[src/rtl/wb_port_arbiter.sv]
// Register-file write-port arbiter: writeback has priority over buffered mul/div results, with starvation-forced drains and WAW kill.
// Optional macro WBARB_BYPASS_EN lets a multi-cycle result skip an empty FIFO when the port is idle.
module wb_port_arbiter #(
  parameter int DEPTH        = 2,
  parameter int STARVE_LIMIT = 4
) (
  input  logic        clk,
  input  logic        reset,
  input  logic        wb_valid,
  input  logic [4:0]  wb_dst,
  input  logic [63:0] wb_data,
  output logic        wb_stall,
  input  logic        md_valid,
  output logic        md_ready,
  input  logic [4:0]  md_dst,
  input  logic [63:0] md_data,
  output logic        rf_wen,
  output logic [4:0]  rf_waddr,
  output logic [63:0] rf_wdata,
  input  logic [4:0]  q_src1,
  input  logic [4:0]  q_src2,
  output logic        q_hit1,
  output logic        q_hit2,
  output logic        busy
);

  localparam int PW = $clog2(DEPTH);
  localparam int CW = PW + 1;
  localparam int SW = $clog2(STARVE_LIMIT + 1);

  typedef enum logic {NORMAL, FORCE} state_t;

  state_t           state;
  logic [DEPTH-1:0] ent_valid;
  logic [DEPTH-1:0] valid_next;
  logic [DEPTH-1:0] kill_mask;
  logic [4:0]       ent_dst  [DEPTH];
  logic [63:0]      ent_data [DEPTH];
  logic [PW-1:0]    rptr;
  logic [PW-1:0]    wptr;
  logic [CW-1:0]    count;
  logic [SW-1:0]    starve_cnt;
  logic             alive;

  logic             grant_wb;
  logic             grant_head;
  logic             bypass;
  logic             push;
  logic             kill_en;
  logic             wr_en;
  logic [4:0]       wr_addr;
  logic [63:0]      wr_data;

  // alive keeps md_ready low throughout reset while still decoding from registers only
  assign md_ready = alive && (count < CW'(DEPTH));
  assign busy     = |ent_valid;
  assign kill_en  = grant_wb && (wb_dst != 5'd0);
  assign push     = md_valid && md_ready && (md_dst != 5'd0) && !bypass;

`ifdef WBARB_BYPASS_EN
  assign bypass = (state == NORMAL) && (count == '0) && !wb_valid && alive && md_valid && (md_dst != 5'd0);
`else
  assign bypass = 1'b0;
`endif

  always_comb begin
    grant_wb   = 1'b0;
    grant_head = 1'b0;
    wb_stall   = 1'b0;
    if (state == FORCE) begin
      grant_head = (count != '0);
      wb_stall   = wb_valid;
    end else if (wb_valid) begin
      grant_wb = 1'b1;
    end else begin
      grant_head = (count != '0);
    end
  end

  // Queries see pre-kill, pre-push state; the kill mask spares a same-cycle push by construction
  always_comb begin
    q_hit1    = 1'b0;
    q_hit2    = 1'b0;
    kill_mask = '0;
    for (int i = 0; i < DEPTH; i++) begin
      if (ent_valid[i] && (ent_dst[i] == q_src1)) q_hit1 = 1'b1;
      if (ent_valid[i] && (ent_dst[i] == q_src2)) q_hit2 = 1'b1;
      if (ent_valid[i] && kill_en && (ent_dst[i] == wb_dst)) kill_mask[i] = 1'b1;
    end
    if (q_src1 == 5'd0) q_hit1 = 1'b0;
    if (q_src2 == 5'd0) q_hit2 = 1'b0;
  end

  always_comb begin
    valid_next = ent_valid & ~kill_mask;
    if (grant_head) valid_next[rptr] = 1'b0;
    if (push)       valid_next[wptr] = 1'b1;
  end

  always_comb begin
    wr_en   = 1'b0;
    wr_addr = wb_dst;
    wr_data = wb_data;
    if (grant_wb) begin
      wr_en = (wb_dst != 5'd0);
    end else if (grant_head) begin
      wr_en   = ent_valid[rptr];
      wr_addr = ent_dst[rptr];
      wr_data = ent_data[rptr];
    end else if (bypass) begin
      wr_en   = 1'b1;
      wr_addr = md_dst;
      wr_data = md_data;
    end
  end

  always_ff @(posedge clk) begin
    if (push) begin
      ent_dst[wptr]  <= md_dst;
      ent_data[wptr] <= md_data;
    end
  end

  always_ff @(posedge clk or negedge reset) begin
    if (!reset) begin
      ent_valid <= '0;
      rptr      <= '0;
      wptr      <= '0;
      count     <= '0;
      alive     <= 1'b0;
    end else begin
      alive     <= 1'b1;
      ent_valid <= valid_next;
      count     <= count + CW'(push) - CW'(grant_head);
      if (push)       wptr <= wptr + 1'b1;
      if (grant_head) rptr <= rptr + 1'b1;
    end
  end

  // FORCE coincides with the counter reaching the limit and lasts until the head pops
  always_ff @(posedge clk or negedge reset) begin
    if (!reset) begin
      state      <= NORMAL;
      starve_cnt <= '0;
    end else if (grant_head || (count == '0)) begin
      state      <= NORMAL;
      starve_cnt <= '0;
    end else if (starve_cnt < SW'(STARVE_LIMIT)) begin
      starve_cnt <= starve_cnt + 1'b1;
      if (starve_cnt == SW'(STARVE_LIMIT - 1)) state <= FORCE;
    end
  end

  always_ff @(posedge clk or negedge reset) begin
    if (!reset) begin
      rf_wen   <= 1'b0;
      rf_waddr <= 5'd0;
      rf_wdata <= 64'd0;
    end else begin
      rf_wen <= wr_en;
      if (wr_en) begin
        rf_waddr <= wr_addr;
        rf_wdata <= wr_data;
      end
    end
  end

endmodule

[config.mk]
export PLATFORM = ihp-sg13g2
export DESIGN_NAME = wb_port_arbiter
export DESIGN_NICKNAME = d
export VERILOG_FILES = /design/src/rtl/wb_port_arbiter.sv
export SDC_FILE = /design/constraint.sdc
export NUM_CORES = 1
export LEC_CHECK = 0
export BUFFER_PORTS_ARGS = -buffer_cell sg13g2_buf_2
export CELL_PAD_IN_SITES_DETAIL_PLACEMENT = 1
export CELL_PAD_IN_SITES_GLOBAL_PLACEMENT = 1
export CORE_MARGIN = 20
export CORE_UTILIZATION = 45
export CTS_CLUSTER_SIZE = 8
export DETAILED_ROUTE_END_ITERATION = 7
export GPL_ROUTABILITY_DRIVEN = 0
export GPL_TIMING_DRIVEN = 0
export HOLD_SLACK_MARGIN = 0.12
export PLACE_DENSITY = 0.82
export SYNTH_ARGS = -nofsm -noshare
export SYNTH_HDL_FRONTEND = slang
export SYNTH_SLANG_ARGS = --single-unit
export TNS_END_PERCENT = 1
[constraint.sdc]
create_clock -name clk -period 2.85 [get_ports clk]
set_input_delay 0.4275 -clock clk [delete_from_list [all_inputs] [get_ports clk]]
set_output_delay 0.4275 -clock clk [all_outputs]
set_load 0.01 [all_outputs]
==> flow_summary.yaml <==
run_status:
  status: "finished, final reports clean"
power:
  power.ir.vdd_worst_mv: 4.08
  total_power_mw: 12.9
  switching_share_pct: 21.6
  clkPwrFrac_pct: 19.3
  power.combinational.fraction_pct: 28.1
  cellPowerDensity_nw_per_um2: 541
  seqPwrFrac_pct: 52.5
  leakage_nw: 1170
  switchingPower_mw: 2.78
  internal_power_mw: 10.1
floorplan:
  top_level_ports: 227
  tapCellCount: 0
  fp-row-count: 53
  initial_core_util_pct: 46.1
  fp.coreArea_um2: 41000
  die-width_um: 245
  die_y_um: 245
  design.die.area_um2: 60000
critical_path:
  cp-startpoint: "count[1]"
  launching_point_of_the_worst_reg2reg_path: "count[1]"
  critPathArrivalTime_ns: 2.15
  crit_type: "register to register"
  startpoint_type: "register"
  cp_max_fo: 8
  crit_path_cell_trace: "nand3b_1 -> a21oi_2 -> nor2b_2 -> buf_8 -> buf_16 -> buf_1 -> buf_8 -> buf_1 -> mux2_1"
  critical-path-max-stage-delay_ns: 0.33
  worst_path_max_delay_cell: "sg13g2_buf_1"
  end_kind: "register"
  cp_data_required_time_ns: 3.02
yosys:
  synth_top_area_share_pct: 56.8
  synth_ff_type: "sg13g2_dfrbpq_1"
  synth.area.top_cells: "sg13g2_dfrbpq_1, sg13g2_mux2_1, sg13g2_buf_16"
  synth_cells: 704
  synth.yosys.seq_area_share_pct: 56.8
  yosys_register_bits: 219
  netlist-cell-type-count: 29
  synth_top_cell_by_area: "sg13g2_dfrbpq_1"
  synth_area_per_cell_um2: 26.8
  yosys_warnings: 1
  mappedNetlistArea_um2: 18900
timing:
  pins_over_their_fanout_limit: 0
  setup-tns-final_ns: 0
  transition_time_of_the_tightest_slew_check_pin_ns: 0.404
  rsz0062_at_grt: "false"
  finalClockSkew_ns: 0.0135
  hold_violations: 0
  fmaxAchievable_ghz: 0.507
  final_period_minus_worst_setup_slack_ns: 1.97
  setup_ws_ns: 0.879
  crit_share_post_route_pct: 69.2
  report.final.setup_viol: 0
  drv_slew: 0
  timing.max_slew.rel_slack_pct: 83.9
drt:
  route.metal3.wl_mm: 18.4
  route.metal4.wl_um: 203
  drt.antenna.violating_nets: 0
  via_count: 6408
  detail_route.wirelength_mm: 40.4
  initialDrtViolationCount: 201
  wl_metal2_mm: 21.7
  drtPass1Iterations: 4
  top_layer_used: "Metal5"
  drt_drc_violations_left: 0
  wl_per_cell_um: 35.0
  viasPerCell: 5.56
finish:
  final_nets: 1305
  commonest_cells_after_routing_fill_and_taps_aside: "sg13g2_mux2_1, sg13g2_buf_2, sg13g2_dfrbpq_1, sg13g2_tiehi, sg13g2_buf_1"
  antenna_cells_inserted: 0
  layout_commonest_cell: "sg13g2_mux2_1"
  flow.area_growth_from_synthesis_pct: 25.7
  fill_cells: 2342
  fraction_of_final_layout_cells_sized_beyond_drive_strength_1_pct: 26.0
clocking:
  cts_clk_pin_slew_worst_paths_ns: 0.03
  clkSinkCount: 219
  worstSkewPairLatency_ns: 0.31
  cts_root_buffer: "sg13g2_buf_8"
  cts_hold_buffers: 0
  h-tree-depth: 2
  tritoncts.num_buffers: 33
  cts_setup_buffers: 0
  cts_max_path_buffers: 3
  tritoncts: "built"
  postCtsResizedCells: 0
min_path:
  hold_path.class: "register to register"
  worstHoldStart: "starve_cnt[2]"
flow_run:
  drv.max_cap_violation_count: 0
placed_design:
  io_buffer_count: 226
  dp_slack_ns: 0.602
  dp_hpwl_mm: 32.1
global_route:
  grt_pass1_vias: 7472
  grt_start_max_net_pins: 9
  globalRouteOverflowTotal: 0
  groute.usage.overall_pct: 8.76
  global_route_wire_length_before_repair_mm: 59.3
  antenna_found_initial: 0
## critical path: cells and delay by family (launching register included)
| family | cells | cell delay (ns) |
|---|---|---|
| mux | 1 | 0.22 |
| compound gates | 1 | 0.18 |
| simple gates | 2 | 0.32 |
| buf+inv | 5 | 0.91 |
| flops | 1 | 0.21 |
## power by group through the flow
stage / combinational [mW] / clock [mW] / sequential (mW)
after global placement: 3.50 / 0 / 6.74
after CTS: 3.68 / 2.51 / 6.77
final: 3.62 / 2.48 / 6.75
after floorplan: 2.51 / 0 / 6.70
after global routing: 3.94 / 2.62 / 6.87
after detailed placement: 3.67 / 0 / 6.79
## final timing paths
| path | slack (ns) | cells past startpoint | to |
|---|---|---|---|
| max | 0.88 | 9 | ent_data[0][27] |
| min | 0.28 | 1 | state |
| max reg2reg | 0.88 | 9 | ent_data[0][27] |
| min reg2reg | 0.28 | 1 | state |
| max in group asynchronous | 1.69 | 4 | wptr |
| min in group asynchronous | 0.54 | 2 | rf_wdata[7] |
## per-stage QoR
stage | hold WS [ns] | instances | util, % | cell area [µm²]
2_1_floorplan | 0.249 | 842 | - | 19900
3_3_place_gp | 0.259 | 1068 | 53.6 | 21900
3_5_place_dp | 0.280 | 1118 | 54.5 | 22300
4_1_cts | 0.287 | 1152 | 58.0 | 23700
5_1_grt | 0.291 | 1152 | 58.0 | 23700
6_report | 0.280 | 1152 | 58.0 | 23700
## state kept, by name, indices dropped and copies added (netlist names)
| name | count |
|---|---|
| ent_data | 128 |
| rf_wdata | 64 |
| ent_dst | 10 |
| rf_waddr | 5 |
| starve_cnt | 3 |
| count | 2 |
| ent_valid | 2 |
| alive | 1 |
| rf_wen | 1 |
| rptr | 1 |
| state | 1 |
| wptr | 1 |
## Yosys cell counts, types with 4 or more instances
library cell,number
sg13g2_nor2_1,5
sg13g2_buf_4,8
sg13g2_buf_16,8
sg13g2_nor4_1,8
sg13g2_buf_8,8
sg13g2_o21ai_1,6
sg13g2_buf_2,10
sg13g2_inv_1,5
sg13g2_xnor2_1,14
sg13g2_mux2_1,344
sg13g2_xor2_1,21
sg13g2_nand3_1,6
sg13g2_buf_1,16
sg13g2_a21oi_1,4
sg13g2_dfrbpq_1,219
## per-layer routing
| layer | track usage [%] | up-vias |
|---|---|---|
| Metal1 | - | 3464 |
| Metal4 | 0 | 2 |
| Metal3 | 14.4 | 26 |
| Metal2 | 21.3 | 2916 |
| Metal5 | 0 | - |
## cells by family after synthesis
family	synth area share (%)
simple gates	1.89
xor+xnor	2.69
other cells	0.0384
compound gates	0.672
mux	33.1
flops	56.8
buf+inv	4.77
## final cells by class
| cell class | instances | area (µm²) | share of cell area [%] |
|---|---|---|---|
| Multi-Input combinational cell | 429 | 7250 | 30.6 |
| Tie cell | 139 | 1010 | 4.25 |
| Buffer | 50 | 875 | 3.68 |
| Inverter | 5 | 27.2 | 0.115 |
| Sequential cell | 219 | 10700 | 45.2 |
| Timing Repair Buffer | 276 | 2410 | 10.2 |
| Clock buffer | 34 | 1430 | 6.04 |
Note: power is estimated with default switching activity, not from simulation.
